This run uses the ASAP7 PDK with modified .lib files. The gates' delay, capacitance and power values were changed, so the results differ from those of the original ASAP7. The other PDK files (.lef, .gds, wire RC) are unchanged.

==> src/rtl/mem_port_arbiter_pkg.sv <==
// rtl/mem_port_arbiter_pkg.sv - shared states, requester ids and defaults for the memory port arbiter
package mem_port_arbiter_pkg;

    typedef enum logic [2:0] {
        ST_IDLE    = 3'd0,
        ST_ACCESS  = 3'd1,
        ST_WAIT    = 3'd2,
        ST_CAPTURE = 3'd3,
        ST_DONE    = 3'd4
    } state_t;

    localparam logic ID_CORE = 1'b0;
    localparam logic ID_LDR  = 1'b1;

    localparam int DEFAULT_MEM_LATENCY = 1;
    // Wide enough for a load value of 15 (latency 16) without wrapping.
    localparam int CNT_W = 5;

endpackage

==> src/rtl/mem_port_arbiter_rr_pick2.sv <==
// rtl/mem_port_arbiter_rr_pick2.sv - combinational two-way round-robin picker
module rr_pick2
    import mem_port_arbiter_pkg::*;
(
    input  logic [1:0] req,
    input  logic       last,
    output logic       valid,
    output logic       winner
);

    always_comb begin
        valid  = |req;
        winner = ID_CORE;
        // On a tie the requester that did not win last time goes next.
        if (req == 2'b11) begin
            winner = ~last;
        end else if (req[1]) begin
            winner = ID_LDR;
        end
    end

endmodule

==> src/rtl/mem_port_arbiter.sv <==
// rtl/mem_port_arbiter.sv - shares one memory port between core and loader with fixed-latency sequencing
module mem_port_arbiter
    import mem_port_arbiter_pkg::*;
#(
    parameter int ADDR_W      = 32,
    parameter int DATA_W      = 32,
    parameter int MEM_LATENCY = DEFAULT_MEM_LATENCY
) (
    input  logic              clk,
    input  logic              rst,
    input  logic              core_req,
    input  logic              core_we,
    input  logic [ADDR_W-1:0] core_addr,
    input  logic [DATA_W-1:0] core_wdata,
    output logic              core_gnt,
    output logic              core_done,
    output logic [DATA_W-1:0] core_rdata,
    input  logic              ldr_req,
    input  logic              ldr_we,
    input  logic [ADDR_W-1:0] ldr_addr,
    input  logic [DATA_W-1:0] ldr_wdata,
    output logic              ldr_gnt,
    output logic              ldr_done,
    output logic [DATA_W-1:0] ldr_rdata,
    output logic              busy,
    output logic              mem_en,
    output logic              mem_we,
    output logic [ADDR_W-1:0] mem_addr,
    output logic [DATA_W-1:0] mem_wdata,
    input  logic [DATA_W-1:0] mem_rdata
);

    state_t              state_q, state_d;
    logic                last_q, last_d;
    logic                owner_q, owner_d;
    logic                we_q, we_d;
    logic [ADDR_W-1:0]   mem_addr_q, mem_addr_d;
    logic [DATA_W-1:0]   mem_wdata_q, mem_wdata_d;
    logic [CNT_W-1:0]    cnt_q, cnt_d;
    logic [DATA_W-1:0]   core_rdata_q, core_rdata_d;
    logic [DATA_W-1:0]   ldr_rdata_q, ldr_rdata_d;
    logic                pick_valid;
    logic                pick_winner;

    rr_pick2 u_pick (
        .req    ({ldr_req, core_req}),
        .last   (last_q),
        .valid  (pick_valid),
        .winner (pick_winner)
    );

    always_comb begin
        state_d      = state_q;
        last_d       = last_q;
        owner_d      = owner_q;
        we_d         = we_q;
        mem_addr_d   = mem_addr_q;
        mem_wdata_d  = mem_wdata_q;
        cnt_d        = cnt_q;
        core_rdata_d = core_rdata_q;
        ldr_rdata_d  = ldr_rdata_q;
        case (state_q)
            ST_IDLE: begin
                if (pick_valid) begin
                    owner_d     = pick_winner;
                    last_d      = pick_winner;
                    we_d        = (pick_winner == ID_LDR) ? ldr_we    : core_we;
                    mem_addr_d  = (pick_winner == ID_LDR) ? ldr_addr  : core_addr;
                    mem_wdata_d = (pick_winner == ID_LDR) ? ldr_wdata : core_wdata;
                    state_d     = ST_ACCESS;
                end
            end
            ST_ACCESS: begin
                cnt_d   = CNT_W'(MEM_LATENCY - 1);
                state_d = (MEM_LATENCY == 1) ? ST_CAPTURE : ST_WAIT;
            end
            ST_WAIT: begin
                // Leaving on a count of 1 gives exactly MEM_LATENCY-1 wait cycles.
                cnt_d = cnt_q - CNT_W'(1);
                if (cnt_q == CNT_W'(1)) begin
                    state_d = ST_CAPTURE;
                end
            end
            ST_CAPTURE: begin
                if (!we_q) begin
                    if (owner_q == ID_LDR) begin
                        ldr_rdata_d = mem_rdata;
                    end else begin
                        core_rdata_d = mem_rdata;
                    end
                end
                state_d = ST_DONE;
            end
            ST_DONE: begin
                state_d = ST_IDLE;
            end
            default: begin
                state_d = ST_IDLE;
            end
        endcase
    end

    always_ff @(posedge clk or posedge rst) begin
        if (rst) begin
            state_q      <= ST_IDLE;
            last_q       <= ID_LDR;
            owner_q      <= ID_CORE;
            we_q         <= 1'b0;
            mem_addr_q   <= '0;
            mem_wdata_q  <= '0;
            cnt_q        <= '0;
            core_rdata_q <= '0;
            ldr_rdata_q  <= '0;
        end else begin
            state_q      <= state_d;
            last_q       <= last_d;
            owner_q      <= owner_d;
            we_q         <= we_d;
            mem_addr_q   <= mem_addr_d;
            mem_wdata_q  <= mem_wdata_d;
            cnt_q        <= cnt_d;
            core_rdata_q <= core_rdata_d;
            ldr_rdata_q  <= ldr_rdata_d;
        end
    end

    // Outputs decode directly from state so an async reset clears them at once.
    assign busy       = (state_q != ST_IDLE);
    assign mem_en     = (state_q == ST_ACCESS);
    assign mem_we     = mem_en & we_q;
    assign mem_addr   = mem_addr_q;
    assign mem_wdata  = mem_wdata_q;
    assign core_gnt   = busy & (owner_q == ID_CORE);
    assign ldr_gnt    = busy & (owner_q == ID_LDR);
    assign core_done  = (state_q == ST_DONE) & (owner_q == ID_CORE);
    assign ldr_done   = (state_q == ST_DONE) & (owner_q == ID_LDR);
    assign core_rdata = core_rdata_q;
    assign ldr_rdata  = ldr_rdata_q;

endmodule

==> config.mk <==
export PLATFORM = asap7
export DESIGN_NAME = mem_port_arbiter
export DESIGN_NICKNAME = d
export VERILOG_FILES = /design/src/rtl/mem_port_arbiter_pkg.sv /design/src/rtl/mem_port_arbiter_rr_pick2.sv /design/src/rtl/mem_port_arbiter.sv
export SDC_FILE = /design/constraint.sdc
export NUM_CORES = 1
export LEC_CHECK = 0
export BC_NLDM_LIB_FILES = /design/modified/asap7sc7p5t_AO_RVT_FF_nldm_211120.lib /design/modified/asap7sc7p5t_INVBUF_RVT_FF_nldm_220122.lib /design/modified/asap7sc7p5t_OA_RVT_FF_nldm_211120.lib /design/modified/asap7sc7p5t_SIMPLE_RVT_FF_nldm_211120.lib /design/modified/asap7sc7p5t_SEQ_RVT_FF_nldm_220123.lib
export BUFFER_PORTS_ARGS = -buffer_cell BUFx2_ASAP7_75t_R
export CAP_MARGIN = 40
export CELL_PAD_IN_SITES_DETAIL_PLACEMENT = 1
export CELL_PAD_IN_SITES_GLOBAL_PLACEMENT = 2
export CORE_MARGIN = 1.5
export CORE_UTILIZATION = 36
export CORNER = BC
export DETAILED_ROUTE_END_ITERATION = 10
export GPL_TIMING_DRIVEN = 0
export PLACE_DENSITY = 0.95
export SYNTH_ARGS = -nofsm -noshare
export SYNTH_HDL_FRONTEND = slang
export SYNTH_SLANG_ARGS = --single-unit
==> constraint.sdc <==
# times in ps, capacitances in fF
create_clock -name clk -period 1012 [get_ports clk]
set_clock_uncertainty 15 [all_clocks]
set_input_delay 101.2 -clock clk [delete_from_list [all_inputs] [get_ports clk]]
set_output_delay 101.2 -clock clk [all_outputs]
set_load 5 [all_outputs]
==> asap7_excerpts/config.mk <==
# Excerpt of asap7/config.mk
# The design's config.mk overrides what is set with ?=.
export DONT_USE_CELLS          = *x1p*_ASAP7* *xp*_ASAP7*
export DONT_USE_CELLS          += SDF* ICG*
export MIN_ROUTING_LAYER       ?= M2
export MIN_CLK_ROUTING_LAYER   ?= M4
export MAX_ROUTING_LAYER       ?= M7
==> asap7_excerpts/tech.lef <==
# Excerpt of asap7/lef/asap7_tech_1x_201209.lef
LAYER M1
  TYPE ROUTING ;
  DIRECTION VERTICAL ;
  PITCH 0.036 ;
  WIDTH 0.018 ;
END M1
LAYER M2
  TYPE ROUTING ;
  DIRECTION HORIZONTAL ;
  WIDTH 0.018 ;
  PITCH 0.045 0.036 ;
END M2
LAYER M3
  TYPE ROUTING ;
  DIRECTION VERTICAL ;
  PITCH 0.036 ;
  WIDTH 0.018 ;
END M3
LAYER M4
  TYPE ROUTING ;
  DIRECTION HORIZONTAL ;
  PITCH 0.048 ;
  WIDTH 0.024 ;
END M4
LAYER M5
  TYPE ROUTING ;
  DIRECTION VERTICAL ;
  PITCH 0.048 ;
  WIDTH 0.024 ;
END M5
LAYER M6
  TYPE ROUTING ;
  DIRECTION HORIZONTAL ;
  PITCH 0.064 ;
  WIDTH 0.032 ;
END M6
LAYER M7
  TYPE ROUTING ;
  DIRECTION VERTICAL ;
  PITCH 0.064 ;
  WIDTH 0.032 ;
  TYPE ROUTING ;
  DIRECTION VERTICAL ;
END M7
# Excerpt of asap7/lef/asap7sc7p5t_28_R_1x_220121a.lef
SITE asap7sc7p5t
  CLASS CORE ;
  SIZE 0.054 BY 0.270 ;
END asap7sc7p5t
==> asap7_excerpts/setRC.tcl <==
# Excerpt of asap7/setRC.tcl
# Resistance in kohm and capacitance in fF, per um of wire. Final timing uses extracted values instead.
set_layer_rc -layer M2 -resistance 4.62311E-02 -capacitance 1.84542E-01
set_layer_rc -layer M3 -resistance 3.63251E-02 -capacitance 1.53955E-01
set_layer_rc -layer M4 -resistance 2.03083E-02 -capacitance 1.89434E-01
set_layer_rc -layer M5 -resistance 1.93005E-02 -capacitance 1.71593E-01
set_layer_rc -layer M6 -resistance 1.18619E-02 -capacitance 1.76146E-01
set_layer_rc -layer M7 -resistance 1.25311E-02 -capacitance 1.47030E-01
set_wire_rc -signal -resistance 3.23151E-02 -capacitance 1.73323E-01
set_wire_rc -clock -resistance 5.13971E-02 -capacitance 1.44549E-01
==> asap7_excerpts/modified/cells.lib <==
/* Modified .lib (not the original ASAP7 values) */
/* Excerpt of the modified library that the flow read. It holds, for a selection of cell families,
   the type with the most instances after synthesis (run 1). Some cells of the worst setup path
   after layout (run 1) are included. Some of that path's arcs have their delay table, with only the
   index points near the path's slews and loads. Further tables are examples, with their first few
   index points only. All files have the units and conditions of the first. Other cells, attributes
   and tables are omitted. */
/* /design/modified/asap7sc7p5t_AO_RVT_FF_nldm_211120.lib (modified) */
library (asap7sc7p5t_AO_RVT_FF_nldm_211120) {
  delay_model : table_lookup;
  capacitive_load_unit (1,ff);
  leakage_power_unit : "1pW";
  time_unit : "1ps";
  voltage_unit : "1V";
  input_threshold_pct_fall : 50;
  input_threshold_pct_rise : 50;
  nom_voltage : 0.77;
  output_threshold_pct_fall : 50;
  output_threshold_pct_rise : 50;
  slew_lower_threshold_pct_fall : 10;
  slew_lower_threshold_pct_rise : 10;
  slew_upper_threshold_pct_fall : 90;
  slew_upper_threshold_pct_rise : 90;
  lu_table_template (delay_template_7x7_x1) {
    variable_1 : input_net_transition;
    variable_2 : total_output_net_capacitance;
  }
  power_lut_template (power_template_7x7_x1) {
    variable_1 : input_transition_time;
    variable_2 : total_output_net_capacitance;
  }
  cell (AO211x2_ASAP7_75t_R) {
    area : 0.23328;
    leakage_power () {
      value : 188.351;
    }
    pin (Y) {
      direction : output;
      function : "(A1 * A2) + (B) + (C)";
      timing () {
        related_pin : "A1";
        timing_sense : positive_unate;
        timing_type : combinational;
        cell_rise (delay_template_7x7_x1) {
          index_1 ("5, 10, 20");
          index_2 ("1.44, 2.88, 5.76");
          values ( \
            "16.5314, 18.7005, 22.3608", \
            "17.5634, 19.7432, 23.4004", \
            "19.9461, 22.1016, 25.7583" \
          );
        }
      }
      internal_power () {
        related_pin : "C";
        when : "(!A1 * !A2 * !B)";
        rise_power (power_template_7x7_x1) {
          index_1 ("5, 10");
          index_2 ("1.44, 2.88, 5.76");
          values ( \
            "0.22506, 0.236113, 0.249749", \
            "0.212031, 0.222275, 0.235891" \
          );
        }
      }
    }
    pin (A1) {
      direction : input;
      capacitance : 0.99904;
    }
    pin (A2) {
      direction : input;
      capacitance : 0.946684;
    }
    pin (B) {
      direction : input;
      capacitance : 0.903784;
    }
    pin (C) {
      direction : input;
      capacitance : 0.944065;
    }
  }
}
/* /design/modified/asap7sc7p5t_INVBUF_RVT_FF_nldm_220122.lib (modified) */
library (asap7sc7p5t_INVBUF_RVT_FF_nldm_211120) {
  lu_table_template (delay_template_7x7_x1) {
    variable_1 : input_net_transition;
    variable_2 : total_output_net_capacitance;
  }
  cell (BUFx2_ASAP7_75t_R) {
    area : 0.0729;
    leakage_power () {
      value : 156.561;
    }
    pin (Y) {
      direction : output;
      function : "A";
      timing () {
        related_pin : "A";
        timing_sense : positive_unate;
        timing_type : combinational;
        cell_rise (delay_template_7x7_x1) {
          index_1 ("5, 10, 20");
          index_2 ("1.44, 2.88, 5.76, 11.52");
          values ( \
            "17.7095, 20.9012, 26.5607, 37.2695", \
            "19.8375, 23.021, 28.684, 39.3909", \
            "23.6086, 26.7723, 32.4209, 43.1262" \
          );
        }
      }
    }
    pin (A) {
      direction : input;
      capacitance : 0.588583;
    }
  }
  cell (BUFx3_ASAP7_75t_R) {
    area : 0.08748;
    pin (Y) {
      direction : output;
      function : "A";
      timing () {
        related_pin : "A";
        timing_sense : positive_unate;
        timing_type : combinational;
        cell_fall (delay_template_7x7_x1) {
          index_1 ("20, 40");
          index_2 ("2.88, 5.76, 11.52");
          values ( \
            "25.5042, 29.2505, 35.8916", \
            "32.007, 35.9195, 42.6913" \
          );
        }
      }
    }
    pin (A) {
      direction : input;
      capacitance : 0.707383;
    }
  }
  cell (INVx1_ASAP7_75t_R) {
    area : 0.04374;
    leakage_power () {
      value : 34.5732;
    }
    pin (Y) {
      direction : output;
      function : "!A";
      timing () {
        related_pin : "A";
        timing_sense : negative_unate;
        timing_type : combinational;
        cell_rise (delay_template_7x7_x1) {
          index_1 ("10, 20, 40, 80");
          index_2 ("0.72, 1.44, 2.88");
          values ( \
            "8.59699, 11.4041, 16.3647", \
            "11.2922, 15.021, 20.8966", \
            "15.0574, 20.0021, 27.8729", \
            "20.2383, 27.0273, 37.5193" \
          );
        }
      }
    }
    pin (A) {
      direction : input;
      capacitance : 0.690553;
    }
  }
}
/* /design/modified/asap7sc7p5t_OA_RVT_FF_nldm_211120.lib (modified) */
library (asap7sc7p5t_OA_RVT_FF_nldm_211120) {
  lu_table_template (delay_template_7x7_x1) {
    variable_1 : input_net_transition;
    variable_2 : total_output_net_capacitance;
  }
  power_lut_template (power_template_7x7_x1) {
    variable_1 : input_transition_time;
    variable_2 : total_output_net_capacitance;
  }
  cell (OA21x2_ASAP7_75t_R) {
    area : 0.10206;
    leakage_power () {
      value : 229.682;
    }
    pin (Y) {
      direction : output;
      function : "(A1 * B) + (A2 * B)";
      timing () {
        related_pin : "A1";
        timing_sense : positive_unate;
        timing_type : combinational;
        cell_rise (delay_template_7x7_x1) {
          index_1 ("5, 10, 20");
          index_2 ("1.44, 2.88");
          values ( \
            "15.4645, 17.9666", \
            "16.9095, 19.4122", \
            "19.68, 22.1569" \
          );
        }
      }
      internal_power () {
        related_pin : "B";
        when : "(!A1 * A2)";
        rise_power (power_template_7x7_x1) {
          index_1 ("5, 10");
          index_2 ("1.44, 2.88, 5.76");
          values ( \
            "0.291852, 0.305358, 0.320409", \
            "0.283921, 0.296531, 0.312382" \
          );
        }
      }
    }
    pin (A1) {
      direction : input;
      capacitance : 0.748212;
    }
    pin (A2) {
      direction : input;
      capacitance : 0.784673;
    }
    pin (B) {
      direction : input;
      capacitance : 0.769948;
    }
  }
}
/* /design/modified/asap7sc7p5t_SIMPLE_RVT_FF_nldm_211120.lib (modified) */
library (asap7sc7p5t_SIMPLE_RVT_FF_nldm_250407) {
  lu_table_template (delay_template_7x7) {
    variable_1 : input_net_transition;
    variable_2 : total_output_net_capacitance;
  }
  cell (AND3x1_ASAP7_75t_R) {
    area : 0.08748;
    cell_leakage_power : 72.2202;
    leakage_power () {
      value : 72.2202;
    }
    pin (Y) {
      direction : output;
      function : "(A * B * C)";
      timing () {
        related_pin : "B";
        timing_sense : positive_unate;
        timing_type : combinational;
        cell_rise (delay_template_7x7) {
          index_1 ("20, 40, 80");
          index_2 ("0.72, 1.44, 2.88");
          values ( \
            "25.4531, 28.8479, 34.6489", \
            "28.9633, 32.4498, 38.3834", \
            "34.1023, 37.6579, 43.6448" \
          );
        }
      }
    }
    pin (A) {
      direction : input;
      capacitance : 0.685988;
    }
    pin (B) {
      direction : input;
      capacitance : 0.643069;
    }
    pin (C) {
      direction : input;
      capacitance : 0.677688;
    }
  }
  cell (NAND2x1_ASAP7_75t_R) {
    area : 0.08748;
    cell_leakage_power : 133.632;
    leakage_power () {
      value : 133.632;
    }
    pin (Y) {
      direction : output;
      function : "(!A) + (!B)";
      timing () {
        related_pin : "A";
        timing_sense : negative_unate;
        timing_type : combinational;
        cell_rise (delay_template_7x7) {
          index_1 ("5, 10");
          index_2 ("0.72, 1.44");
          values ( \
            "6.82435, 8.58634", \
            "8.2667, 10.0392" \
          );
        }
      }
    }
    pin (A) {
      direction : input;
      capacitance : 1.28399;
    }
    pin (B) {
      direction : input;
      capacitance : 1.28585;
    }
  }
  cell (NOR2x1_ASAP7_75t_R) {
    area : 0.08748;
    cell_leakage_power : 43.5793;
    leakage_power () {
      value : 43.5793;
    }
    pin (Y) {
      direction : output;
      function : "(!A * !B)";
      timing () {
        related_pin : "A";
        timing_sense : negative_unate;
        timing_type : combinational;
        cell_rise (delay_template_7x7) {
          index_1 ("5, 10, 20");
          index_2 ("0.72, 1.44, 2.88");
          values ( \
            "7.89409, 10.0919, 14.3906", \
            "9.31204, 11.58, 15.9002", \
            "11.1388, 13.8429, 18.6433" \
          );
        }
      }
    }
    pin (A) {
      direction : input;
      capacitance : 1.1657;
    }
    pin (B) {
      direction : input;
      capacitance : 1.18148;
    }
  }
  cell (OR3x1_ASAP7_75t_R) {
    area : 0.08748;
    cell_leakage_power : 117.947;
    leakage_power () {
      value : 117.947;
    }
    pin (Y) {
      direction : output;
      function : "(A) + (B) + (C)";
      timing () {
        related_pin : "A";
        timing_sense : positive_unate;
        timing_type : combinational;
        cell_rise (delay_template_7x7) {
          index_1 ("5, 10, 20");
          index_2 ("0.72, 1.44");
          values ( \
            "8.88712, 10.7388", \
            "10.1391, 11.9931", \
            "11.8491, 13.7299" \
          );
        }
      }
    }
    pin (A) {
      direction : input;
      capacitance : 0.804045;
    }
    pin (B) {
      direction : input;
      capacitance : 0.75422;
    }
    pin (C) {
      direction : input;
      capacitance : 0.79491;
    }
  }
  cell (TIEHIx1_ASAP7_75t_R) {
    area : 0.04374;
    cell_leakage_power : 1.17619;
    leakage_power () {
      value : 1.17619;
    }
    pin (H) {
      direction : output;
      function : "1";
    }
  }
  cell (XOR2x2_ASAP7_75t_R) {
    area : 0.16038;
    cell_leakage_power : 206.613;
    leakage_power () {
      value : 206.613;
    }
    pin (Y) {
      direction : output;
      function : "(A * !B) + (!A * B)";
      timing () {
        related_pin : "A";
        timing_sense : non_unate;
        timing_type : combinational;
        cell_rise (delay_template_7x7) {
          index_1 ("5, 10");
          index_2 ("1.44, 2.88");
          values ( \
            "17.1338, 19.0513", \
            "18.2221, 20.1427" \
          );
        }
      }
    }
    pin (A) {
      direction : input;
      capacitance : 1.47382;
    }
    pin (B) {
      direction : input;
      capacitance : 1.60098;
    }
  }
}
/* /design/modified/asap7sc7p5t_SEQ_RVT_FF_nldm_220123.lib (modified) */
library (asap7sc7p5t_SEQ_RVT_FF_nldm_220123) {
  lu_table_template (delay_template_7x7) {
    variable_1 : input_net_transition;
    variable_2 : total_output_net_capacitance;
  }
  power_lut_template (passive_power_template_7x1) {
    variable_1 : input_transition_time;
  }
  cell (DFFASRHQNx1_ASAP7_75t_R) {
    area : 0.37908;
    leakage_power () {
      value : 299.353;
    }
    pin (QN) {
      direction : output;
      function : "IQN";
      timing () {
        related_pin : "CLK";
        timing_sense : non_unate;
        timing_type : rising_edge;
        cell_fall (delay_template_7x7) {
          index_1 ("10, 20, 40");
          index_2 ("1.44, 2.88, 5.76");
          values ( \
            "40.7186, 46.8457, 56.1872", \
            "43.4307, 49.5661, 58.9081", \
            "47.4531, 53.5796, 62.9291" \
          );
        }
      }
    }
    pin (CLK) {
      direction : input;
      capacitance : 0.56353;
      internal_power () {
        when : "(!D * !RESETN * !SETN * !QN)";
        rise_power (passive_power_template_7x1) {
          index_1 ("5, 10, 20");
          values ( \
            "0.404745, 0.398889, 0.393216" \
          );
        }
      }
    }
    pin (D) {
      direction : input;
      capacitance : 0.69824;
    }
    pin (RESETN) {
      direction : input;
      capacitance : 0.899258;
    }
    pin (SETN) {
      direction : input;
      capacitance : 1.3042;
    }
    ff (IQN,IQNN) {
      clear : "!SETN";
      clocked_on : "CLK";
      next_state : "!D";
      preset : "!RESETN";
    }
  }
}
(results with the modified .lib)
# The excerpt's cells in the synthesized netlist (run 1)
[synth_cell_usage]
columns = ["cell", "count", "area_um2"]
rows = [
  ["INVx1", 142, 6.211],
  ["DFFASRHQNx1", 139, 52.692],
  ["OA21x2", 134, 13.676],
  ["NAND2x1", 67, 5.861],
  ["AO211x2", 65, 15.163],
  ["BUFx2", 35, 2.552],
  ["BUFx3", 14, 1.225],
  ["AND3x1", 5, 0.437],
  ["NOR2x1", 4, 0.350],
  ["OR3x1", 3, 0.262],
  ["XOR2x2", 1, 0.160],
  ["TIEHIx1", 1, 0.044],
  ["types not in the excerpt (13)", 99, 11.577],
  ["all cells", 709, 110.210],
]

# Cell delays on the worst setup path of the routed design (run 1)
# Loads are pin plus wire capacitance. Wire resistance can move a delay away from a plain table lookup.
[layout_launch]
path_type = "flip-flop to output port"
launch_clk_at_ps = 88.5
[layout_path_arcs]
columns = ["cell", "pins", "edges", "wire_delay_in_ps", "input_slew_ps", "load_fF", "arc_delay_ps"]
rows = [
  ["DFFASRHQNx1", "CLK to QN", "rise to fall", 0.0, 17.3, 1.86, 44.4],
  ["BUFx3", "A to Y", "fall to fall", 0.1, 21.2, 10.78, 34.5],
  ["INVx1", "A to Y", "fall to rise", 2.0, 31.8, 1.44, 17.9],
  ["AND3x1", "B to Y", "rise to rise", 0.1, 21.6, 1.64, 29.8],
  ["AND2x2", "B to Y", "rise to rise", 0.2, 19.3, 0.65, 22.3],
  ["BUFx2", "A to Y", "rise to rise", 0.0, 8.7, 5.15, 26.6],
]
[layout_capture]
arrival_time_ps = 267.0
t_required_ps = 895.8
setup_slack_ps = 628.8

(results with the modified .lib)
==> results.sh, run 1 <==
export IMPL_netlist_area_sq_um=110.2
export IMPL_grt_pass1_wl_um=4624
export IMPL_cts_tree="built"
export IMPL_tightest_slew_ps=97.37
export IMPL_cp_start_kind="register"
export IMPL_syn_inst=709
export IMPL_final_nets=1335
export IMPL_maxSlewHeadroom_pct=69.57
export IMPL_clock_path_buffers=2
export IMPL_portBuffers=299
export IMPL_critPathMaxStageDelay_ps=44
export IMPL_drt_total_wl_um=3107
export IMPL_antenna_left=0
export IMPL_min_path_cells=2
export IMPL_drc=0
export IMPL_yosysSeqAreaShare_pct=47.81
export IMPL_cts_setup_buffers=0
export IMPL_rr_endpoint="owner_q$_DFFE_PP0P_"
export IMPL_numCtsBuffers=17
export IMPL_via_per_inst=6.422
export IMPL_whs_ps=15.10
export IMPL_die_area_sq_um=420.1
export IMPL_ys_warn_count=1
export IMPL_synth_compound_area_share_pct=34.29
export IMPL_die_w_um=20.50
export IMPL_synth_fa_ha_area_share_pct=0
export IMPL_instances_no_fill=1310
export IMPL_final_fill_count=2072
export IMPL_grt_pass1_vias=8201
export IMPL_max_freq_mhz=2609
export IMPL_htree_num_levels=4
export IMPL_ir_drop_v=0.002097
export IMPL_cp_cell_sequence="BUFx3, INVx1, AND3x1, AND2x2, BUFx2"
export IMPL_r2r_cells=7
export IMPL_wl_m3_um=1295
export IMPL_fin_setup_tns_ps=0
export IMPL_ys_types=25
export IMPL_maxSlewViolCount=0
export IMPL_leakage_nw=121.8
export IMPL_critPathRequiredTime_ps=896
export IMPL_critPathMaxFanout=10
export IMPL_utilization_pct=49.29
export IMPL_num_rows=64
export IMPL_setup_viol=0
export IMPL_avgSynthCellArea_sq_um=0.1554
export IMPL_overflow=0
export IMPL_slowest_stage="DFFASRHQNx1"
export IMPL_ctsHoldBuffers=0
export IMPL_gp_congestion=0.5807
export IMPL_dp_cells=1278
export IMPL_clk_latency_ps=90
export IMPL_min_from="mem_rdata[22]"
export IMPL_num_antenna_cells=0
export IMPL_fin_area_sq_um=148.6
export IMPL_grt_max_degree=44
export IMPL_clkSinkCount=139
export IMPL_reg2reg_slack_ps=768
export IMPL_dpl_instance_area_sq_um=143.1
export IMPL_min_to="core_rdata[22]$_DFFE_PP0P_"
export IMPL_drtPass1Iterations=4
export IMPL_wl_m4_um=537
export IMPL_clk_pin_slew_worst_paths_ps=19
export IMPL_p_per_area_nw_per_um2=10900
export IMPL_io_pins=301
export IMPL_worstSetupEndpointType="primary output"
export IMPL_hp_class="input pin to register"
export IMPL_regToRegStartpoint="state_q[2]$_DFFE_PP0P_"
export IMPL_drt_iter0_drc=146
export IMPL_synthSimpleGateAreaFrac_pct=7.170
export IMPL_layout_commonest_cell="BUFx2"
export IMPL_final_cell_mix="BUFx2, INVx1, DFFASRHQNx1, TIEHIx1, OA21x2"
export IMPL_path_class="register to primary output"
export IMPL_grt_use_total_pct=8.923
export IMPL_period_needed_ps=383.2
export IMPL_cp_arrival_ps=267
export IMPL_post_cts_resized=0
export IMPL_post_route_period_util_pct=37.87
export IMPL_routedWlPerCell_um=2.372
export IMPL_drive_gt1_share_pct=56.77
export IMPL_floorplan_initialDensity_pct=36.57
export IMPL_place_hpwl_um=2539
export IMPL_syn_to_final_growth_pct=34.81
export IMPL_vias=8413
export IMPL_die_h_um=20.50
export IMPL_status="complete, no violations"
export IMPL_ctsRootBufferMaster="BUFx4"
export IMPL_synth_comb_area_leader="compound AO/OA/AOI/OAI gates"
export IMPL_maxCapViolations=0
export IMPL_finalHoldViolations=0
export IMPL_core_region_area_sq_um=301.4
export IMPL_rsz0062_at_grt="no"
export IMPL_wl_m2_um=1122
export IMPL_synth_seq_cells=139
export IMPL_synthXorXnorAreaFrac_pct=0.1455
per-layer routing:
metal | vias up | share of wire [%] | track usage (%)
M3 | 590 | 42 | 15.85
M2 | 4545 | 36 | 18.40
M1 | 3144 | - | -
M5 | 0 | 4.9 | 2.908
M4 | 134 | 17 | 7.219
M7 | - | 0 | 0
M6 | 0 | 0 | 0
Yosys cell counts, drive strengths merged:
cell type    n  share of area, %
INV        143               5.7
DFFASRHQN  139                48
OA21       134                12
OA211       68               7.2
NAND2       67               5.3
AO211       65                14
BUF         61               4.9
AND3         6              0.58
NOR2         4              0.32
AND2         3              0.24
AO21         3              0.24
OR3          3              0.24
AND4         2              0.19
AOI21        2              0.21
OAI21        2              0.21
OAI22        2              0.26
OR5          2              0.21
OR2          1             0.079
TIEHI        1             0.040
XOR2         1              0.15
flip-flops by register name (all words and copies together) (netlist names):
| signal | cells |
|---|---|
| mem_addr | 32 |
| owner_q | 1 |
| we_q | 1 |
| core_rdata | 32 |
| cnt_q | 5 |
| ldr_rdata | 32 |
| last_q | 1 |
| mem_wdata | 32 |
| state_q | 3 |
how the worst max path moves through the flow:
stage / from / endpoint / slack (ps)
after floorplan: rst / last_q$_DFFE_PP1P_ / 374
after global placement: rst / last_q$_DFFE_PP1P_ / 225
after detailed placement: core_req / mem_addr[18]$_DFFE_PP0P_ / 693
after CTS: state_q[0]$_DFFE_PP0P_ / mem_we / 624
after global routing: state_q[0]$_DFFE_PP0P_ / mem_we / 615
final: state_q[0]$_DFFE_PP0P_ / mem_we / 629
through the flow:
step,worst slack (ps),power [mW]
final,628.8,1.619
after global routing,614.8,1.670
after CTS,623.8,1.631
after detailed placement,693.3,1.403
after global placement,225.4,1.401
after floorplan,373.6,1.212
report_power, final:
| group | internal (mW) | total (mW) | switching, mW |
|---|---|---|---|
| registers | 0.455 | 0.519 | 0.0644 |
| logic | 0.407 | 0.869 | 0.462 |
| clock network | 0.132 | 0.231 | 0.0986 |
cell type report:
type	count	area [sq um]	area share (%)
multi-input combinational	365	45.85	30.86
inverter	143	6.299	4.239
buffer	61	5.351	3.602
sequential	139	52.69	35.47
clock inverter	11	1.006	0.6771
timing repair buffer	303	23.08	15.53
clock buffer	21	4.476	3.013
tap	128	3.732	2.512
tie	139	6.080	4.092
kinds of logic after synthesis:
logic type | Yosys count
AOI/OAI and AO/OA | 276
buffers and inverters | 204
DFF | 139
and+or+nand+nor | 88
xor gates and xnor gates | 1
other | 1
critical path, delay by kind of cell, from the launching register on:
| family | cells | cell delay, ps |
|---|---|---|
| buffers and inverters | 3 | 79 |
| AND/OR/NAND/NOR | 2 | 52 |
| flip-flops | 1 | 44 |
Power figures use the tool's default switching activity.
==> run 2, diff against run 1 <==
Settings changed: CORE_UTILIZATION 36 to 30, PLACE_DENSITY 0.95 to 0.87.
Clock period 1012 ps to 338 ps, I/O delays scaled along.
(results with the modified .lib)
==> results.sh, run 2 (synthesis gave the netlist of run 1 again) <==
export IMPL_layout_commonest_cell="BUFx2"
export IMPL_grt_max_degree=55
export IMPL_combPwrFrac_pct=58.6
export IMPL_post_route_period_util_pct=93.88
export IMPL_routedWlPerCell_um=2.459
export IMPL_instances_no_fill=1745
export IMPL_wl_m3_um=2071
export IMPL_numCtsBuffers=17
export IMPL_critPathMaxFanout=10
export IMPL_clk_pin_slew_worst_paths_ps=18
export IMPL_maxSlewHeadroom_pct=47.84
export IMPL_final_nets=1759
export IMPL_syn_to_final_growth_pct=62.40
export IMPL_clkPwrFrac_pct=12.2
export IMPL_floorplan_initialDensity_pct=30.50
export IMPL_final_cell_mix="BUFx2, INVx1, DFFASRHQNx1, TIEHIx1, OA21x2"
export IMPL_seqPwrFrac_pct=29.2
export IMPL_drc=0
export IMPL_r2r_cells=9
export IMPL_leakage_nw=159.1
export IMPL_cp_arrival_ps=269
export IMPL_worstSetupEndpointType="primary output"
export IMPL_ctsRootBufferMaster="BUFx4"
export IMPL_status="complete, no violations"
export IMPL_worstSetupEndpoint="mem_we"
export IMPL_grt_use_total_pct=9.260
export IMPL_via_per_inst=6.246
export IMPL_cp_start_kind="register"
export IMPL_maxSlewViolCount=0
export IMPL_fin_setup_tns_ps=0
export IMPL_startpoint="state_q[0]$_DFFE_PP0P_"
export IMPL_io_pins=301
export IMPL_grt_pass1_vias=9838
export IMPL_rr_endpoint="mem_addr[3]$_DFFE_PP0P_"
export IMPL_fin_area_sq_um=179.0
export IMPL_vias=10900
export IMPL_layout_setup_ws_ps=20.67
export IMPL_maxCapViolations=0
export IMPL_tightest_slew_ps=166.9
export IMPL_rsz0062_at_grt="no"
export IMPL_ir_drop_v=0.005834
export IMPL_p_sw_share_pct=38.15
export IMPL_portBuffers=299
export IMPL_dpl_instance_area_sq_um=142.8
export IMPL_gp_congestion=0.5675
export IMPL_hp_class="input pin to register"
export IMPL_period_needed_ps=317.3
export IMPL_grt_pass1_wl_um=5629
export IMPL_cts_tree="built"
export IMPL_pre_cts_slack_ps=86.30
export IMPL_drt_total_wl_um=4291
export IMPL_die_w_um=22.17
export IMPL_wl_m2_um=1422
export IMPL_num_rows=70
export IMPL_path_class="register to primary output"
export IMPL_wl_m4_um=637
export IMPL_critPathRequiredTime_ps=289
export IMPL_num_antenna_cells=0
export IMPL_p_int_mw=3.317
export IMPL_drtPass1Iterations=4
export IMPL_clkSinkCount=139
export IMPL_place_hpwl_um=2574
export IMPL_drt_iter0_drc=137
export IMPL_clock_path_buffers=2
export IMPL_die_h_um=22.17
export IMPL_die_area_sq_um=491.3
export IMPL_reg2reg_slack_ps=55
export IMPL_clk_latency_ps=91
export IMPL_switching_power_mw=2.046
export IMPL_cts_setup_buffers=0
export IMPL_core_region_area_sq_um=361.3
export IMPL_max_freq_mhz=3151
export IMPL_drive_gt1_share_pct=68.16
export IMPL_finalHoldViolations=0
export IMPL_overflow=0
export IMPL_regToRegStartpoint="state_q[2]$_DFFE_PP0P_"
export IMPL_antenna_left=0
export IMPL_setup_viol=0
export IMPL_p_per_area_nw_per_um2=29970
export IMPL_htree_num_levels=4
export IMPL_dp_cells=1288
[run 2: final cells by class]
| cell class | instances | area (sq um) |
|---|---|---|
| tie cells | 139 | 6.080 |
| plain buffers | 61 | 5.351 |
| clock inverters | 6 | 0.4374 |
| repair buffers | 727 | 53.49 |
| multi-input cells | 365 | 45.85 |
| clock buffers | 25 | 4.680 |
| flip-flops and latches | 139 | 52.69 |
| fillers | 2572 | 182.3 |
| inverters | 143 | 6.313 |
| well taps | 140 | 4.082 |
[run 2: worst min path at each step]
stage	startpoint	to	cells after the start
2_1_floorplan	cnt_q[4]$_DFFE_PP0P_	cnt_q[4]$_DFFE_PP0P_	1
3_3_place_gp	cnt_q[4]$_DFFE_PP0P_	cnt_q[4]$_DFFE_PP0P_	1
3_5_place_dp	cnt_q[4]$_DFFE_PP0P_	cnt_q[4]$_DFFE_PP0P_	1
4_1_cts	core_wdata[29]	mem_wdata[29]$_DFFE_PP0P_	3
5_1_grt	ldr_wdata[9]	mem_wdata[9]$_DFFE_PP0P_	6
6_report	ldr_wdata[9]	mem_wdata[9]$_DFFE_PP0P_	6
[run 2: worst max-delay path, cell delays in order, from the launching register on]
cell         delay, ps
DFFASRHQNx1         45
BUFx3               35
INVx1               17
AND3x1              30
AND2x2              23
BUFx2               27
[run 2: power groups by stage]
stage | Combinational, mW | Sequential (mW) | Clock [mW]
finish | 3.14 | 1.57 | 0.655
global route | 3.25 | 1.58 | 0.685
CTS | 2.89 | 1.56 | 0.663
detailed placement | 2.62 | 1.58 | 0
global placement | 2.60 | 1.59 | 0
floorplan | 2.05 | 1.57 | 0
[run 2: per-stage QoR]
stage / hold WS (ps) / power (mW) / utilization (%)
floorplan: 22.40 / 3.619 / -
global placement: 23.75 / 4.189 / 39.34
detailed placement: 24.33 / 4.199 / 39.53
CTS: -50.23 / 5.107 / 46.35
global route: 1.381 / 5.518 / 49.54
finish: 8.319 / 5.364 / 49.54
[run 2: per-layer routing]
metal | GRT usage [%] | vias to the layer above | share of wire, %
M1 | - | 3991 | -
M2 | 18.22 | 5947 | 33
M3 | 18.03 | 836 | 48
M4 | 6.629 | 126 | 15
M5 | 2.739 | 0 | 3.7
M6 | 0 | 0 | 0
M7 | 0 | - | 0
[run 2: timing repair]
item / 4_1_cts / 5_1_grt
hold endpoints to repair: 163 / 72
setup endpoints to repair: 0 / 0
resized for setup: 0 / 0
hold buffers: 268 / 158
==> run 3, diff against run 2 <==
Settings changed: HOLD_SLACK_MARGIN from default to 15.0, MAX_ROUTING_LAYER from default to M5.
(results with the modified .lib)
==> results.sh, run 3 (synthesis gave the netlist of run 1 again) <==
export IMPL_maxCapViolations=0
export IMPL_grt_pass1_wl_um=5621
export IMPL_p_total_mw=5.419
export IMPL_antenna_left=0
export IMPL_whs_ps=18.84
export IMPL_numCtsBuffers=17
export IMPL_rsz0062_at_grt="no"
export IMPL_setup_viol=0
export IMPL_io_pins=301
export IMPL_tightest_slew_ps=169.7
export IMPL_dpl_instance_area_sq_um=142.8
export IMPL_pre_cts_slack_ps=86.26
export IMPL_period_needed_ps=318.4
export IMPL_clkSinkCount=139
export IMPL_grt_m3_usage_pct=18.36
export IMPL_place_hpwl_um=2574
export IMPL_finalHoldViolations=0
export IMPL_grt_use_total_pct=12.10
export IMPL_hp_class="input pin to async pin"
export IMPL_htree_num_levels=4
export IMPL_core_region_area_sq_um=361.3
export IMPL_cp_arrival_ps=270
export IMPL_ir_drop_v=0.005606
export IMPL_layout_setup_ws_ps=19.58
export IMPL_drt_iter0_drc=122
export IMPL_die_h_um=22.17
export IMPL_cp_start_kind="register"
export IMPL_reg2reg_slack_ps=45
export IMPL_fin_area_sq_um=185.9
export IMPL_max_freq_mhz=3141
export IMPL_layout_commonest_cell="BUFx2"
export IMPL_routedWlPerCell_um=2.494
export IMPL_critPathRequiredTime_ps=289
export IMPL_die_w_um=22.17
export IMPL_grt_max_degree=55
export IMPL_final_fill_count=2673
export IMPL_clk_pin_slew_worst_paths_ps=18
export IMPL_num_rows=70
export IMPL_num_antenna_cells=0
export IMPL_cts_tree="built"
export IMPL_drc=0
export IMPL_leakage_nw=166.9
export IMPL_die_area_sq_um=491.3
export IMPL_syn_to_final_growth_pct=68.69
export IMPL_clock_path_buffers=2
export IMPL_floorplan_initialDensity_pct=30.50
export IMPL_drtPass1Iterations=4
export IMPL_grt_pass1_vias=9825
export IMPL_final_cell_mix="BUFx2, INVx1, DFFASRHQNx1, TIEHIx1, OA21x2"
export IMPL_critPathMaxFanout=10
export IMPL_vias=11450
export IMPL_final_nets=1854
export IMPL_top_usage_layer="M2"
export IMPL_portBuffers=299
export IMPL_drive_gt1_share_pct=69.94
export IMPL_status="complete, no violations"
export IMPL_clk_latency_ps=91
export IMPL_use_m2_pct=18.60
export IMPL_maxSlewViolCount=0
export IMPL_maxSlewHeadroom_pct=46.97
export IMPL_worstSetupEndpointType="primary output"
export IMPL_overflow=0
export IMPL_path_class="register to primary output"
export IMPL_p_per_area_nw_per_um2=29150
export IMPL_drt_total_wl_um=4589
export IMPL_post_route_period_util_pct=94.21
export IMPL_ctsRootBufferMaster="BUFx4"
export IMPL_via_per_inst=6.223
export IMPL_use_m4_pct=6.081
export IMPL_gp_congestion=0.6304
## run 3: per-layer routing
metal	up-vias	wire length, um
M1	4181	-
M2	6252	1554
M3	873	2257
M4	144	606
M5	0	172
M6	0	0
M7	-	0
## run 3: report_power, final
part / switching [mW] / total (mW) / internal [mW]
registers: 0.211 / 1.57 / 1.36
logic: 1.60 / 3.19 / 1.59
clock network: 0.271 / 0.656 / 0.385
total: 2.08 / 5.42 / 3.34
## run 3: repair_timing
item,in CTS,in global routing
gates resized for setup,0,0
setup buffers,0,0
hold buffers,268,253
hold endpoints to repair,216,128
## run 3: layout make-up
cell class              instances  area, sq um  area share, %
repair buffers                822        60.42          32.50
flip-flops and latches        139        52.69          28.34
multi-input cells             365        45.85          24.66
inverters                     143        6.313          3.396
tie cells                     139        6.080          3.270
plain buffers                  61        5.351          2.878
clock buffers                  25        4.680          2.517
well taps                     140        4.082          2.196
clock inverters                 6       0.4374         0.2353
## run 3: stage by stage
step | TNS [ps] | instances | utilization (%)
after floorplan | 0 | 847 | -
after global placement | -67.35 | 1286 | 39.34
after detailed placement | 0 | 1288 | 39.53
after CTS | 0 | 1587 | 46.35
after global routing | 0 | 1840 | 51.46
final | 0 | 1840 | 51.46
## run 3: worst max-delay path, cell delays in order (launching register included)
cell         delay [ps]
DFFASRHQNx1          45
BUFx3                35
INVx1                17
AND3x1               30
AND2x2               23
BUFx2                27
## run 3: path summary, 6_finish.rpt
| kind | startpoint | depth (start not counted) | end |
|---|---|---|---|
| min in group clk | mem_rdata[15] | 6 | ldr_rdata[15]$_DFFE_PP0P_ |
| worst max-delay path | state_q[0]$_DFFE_PP0P_ | 5 | mem_we |
| worst max register to register | last_q$_DFFE_PP1P_ | 8 | mem_addr[16]$_DFFE_PP0P_ |
| worst min-delay path | rst | 6 | core_rdata[15]$_DFFE_PP0P_ |
| worst min register to register | cnt_q[4]$_DFFE_PP0P_ | 1 | cnt_q[4]$_DFFE_PP0P_ |
| max in group asynchronous | rst | 7 | mem_wdata[3]$_DFFE_PP0P_ |
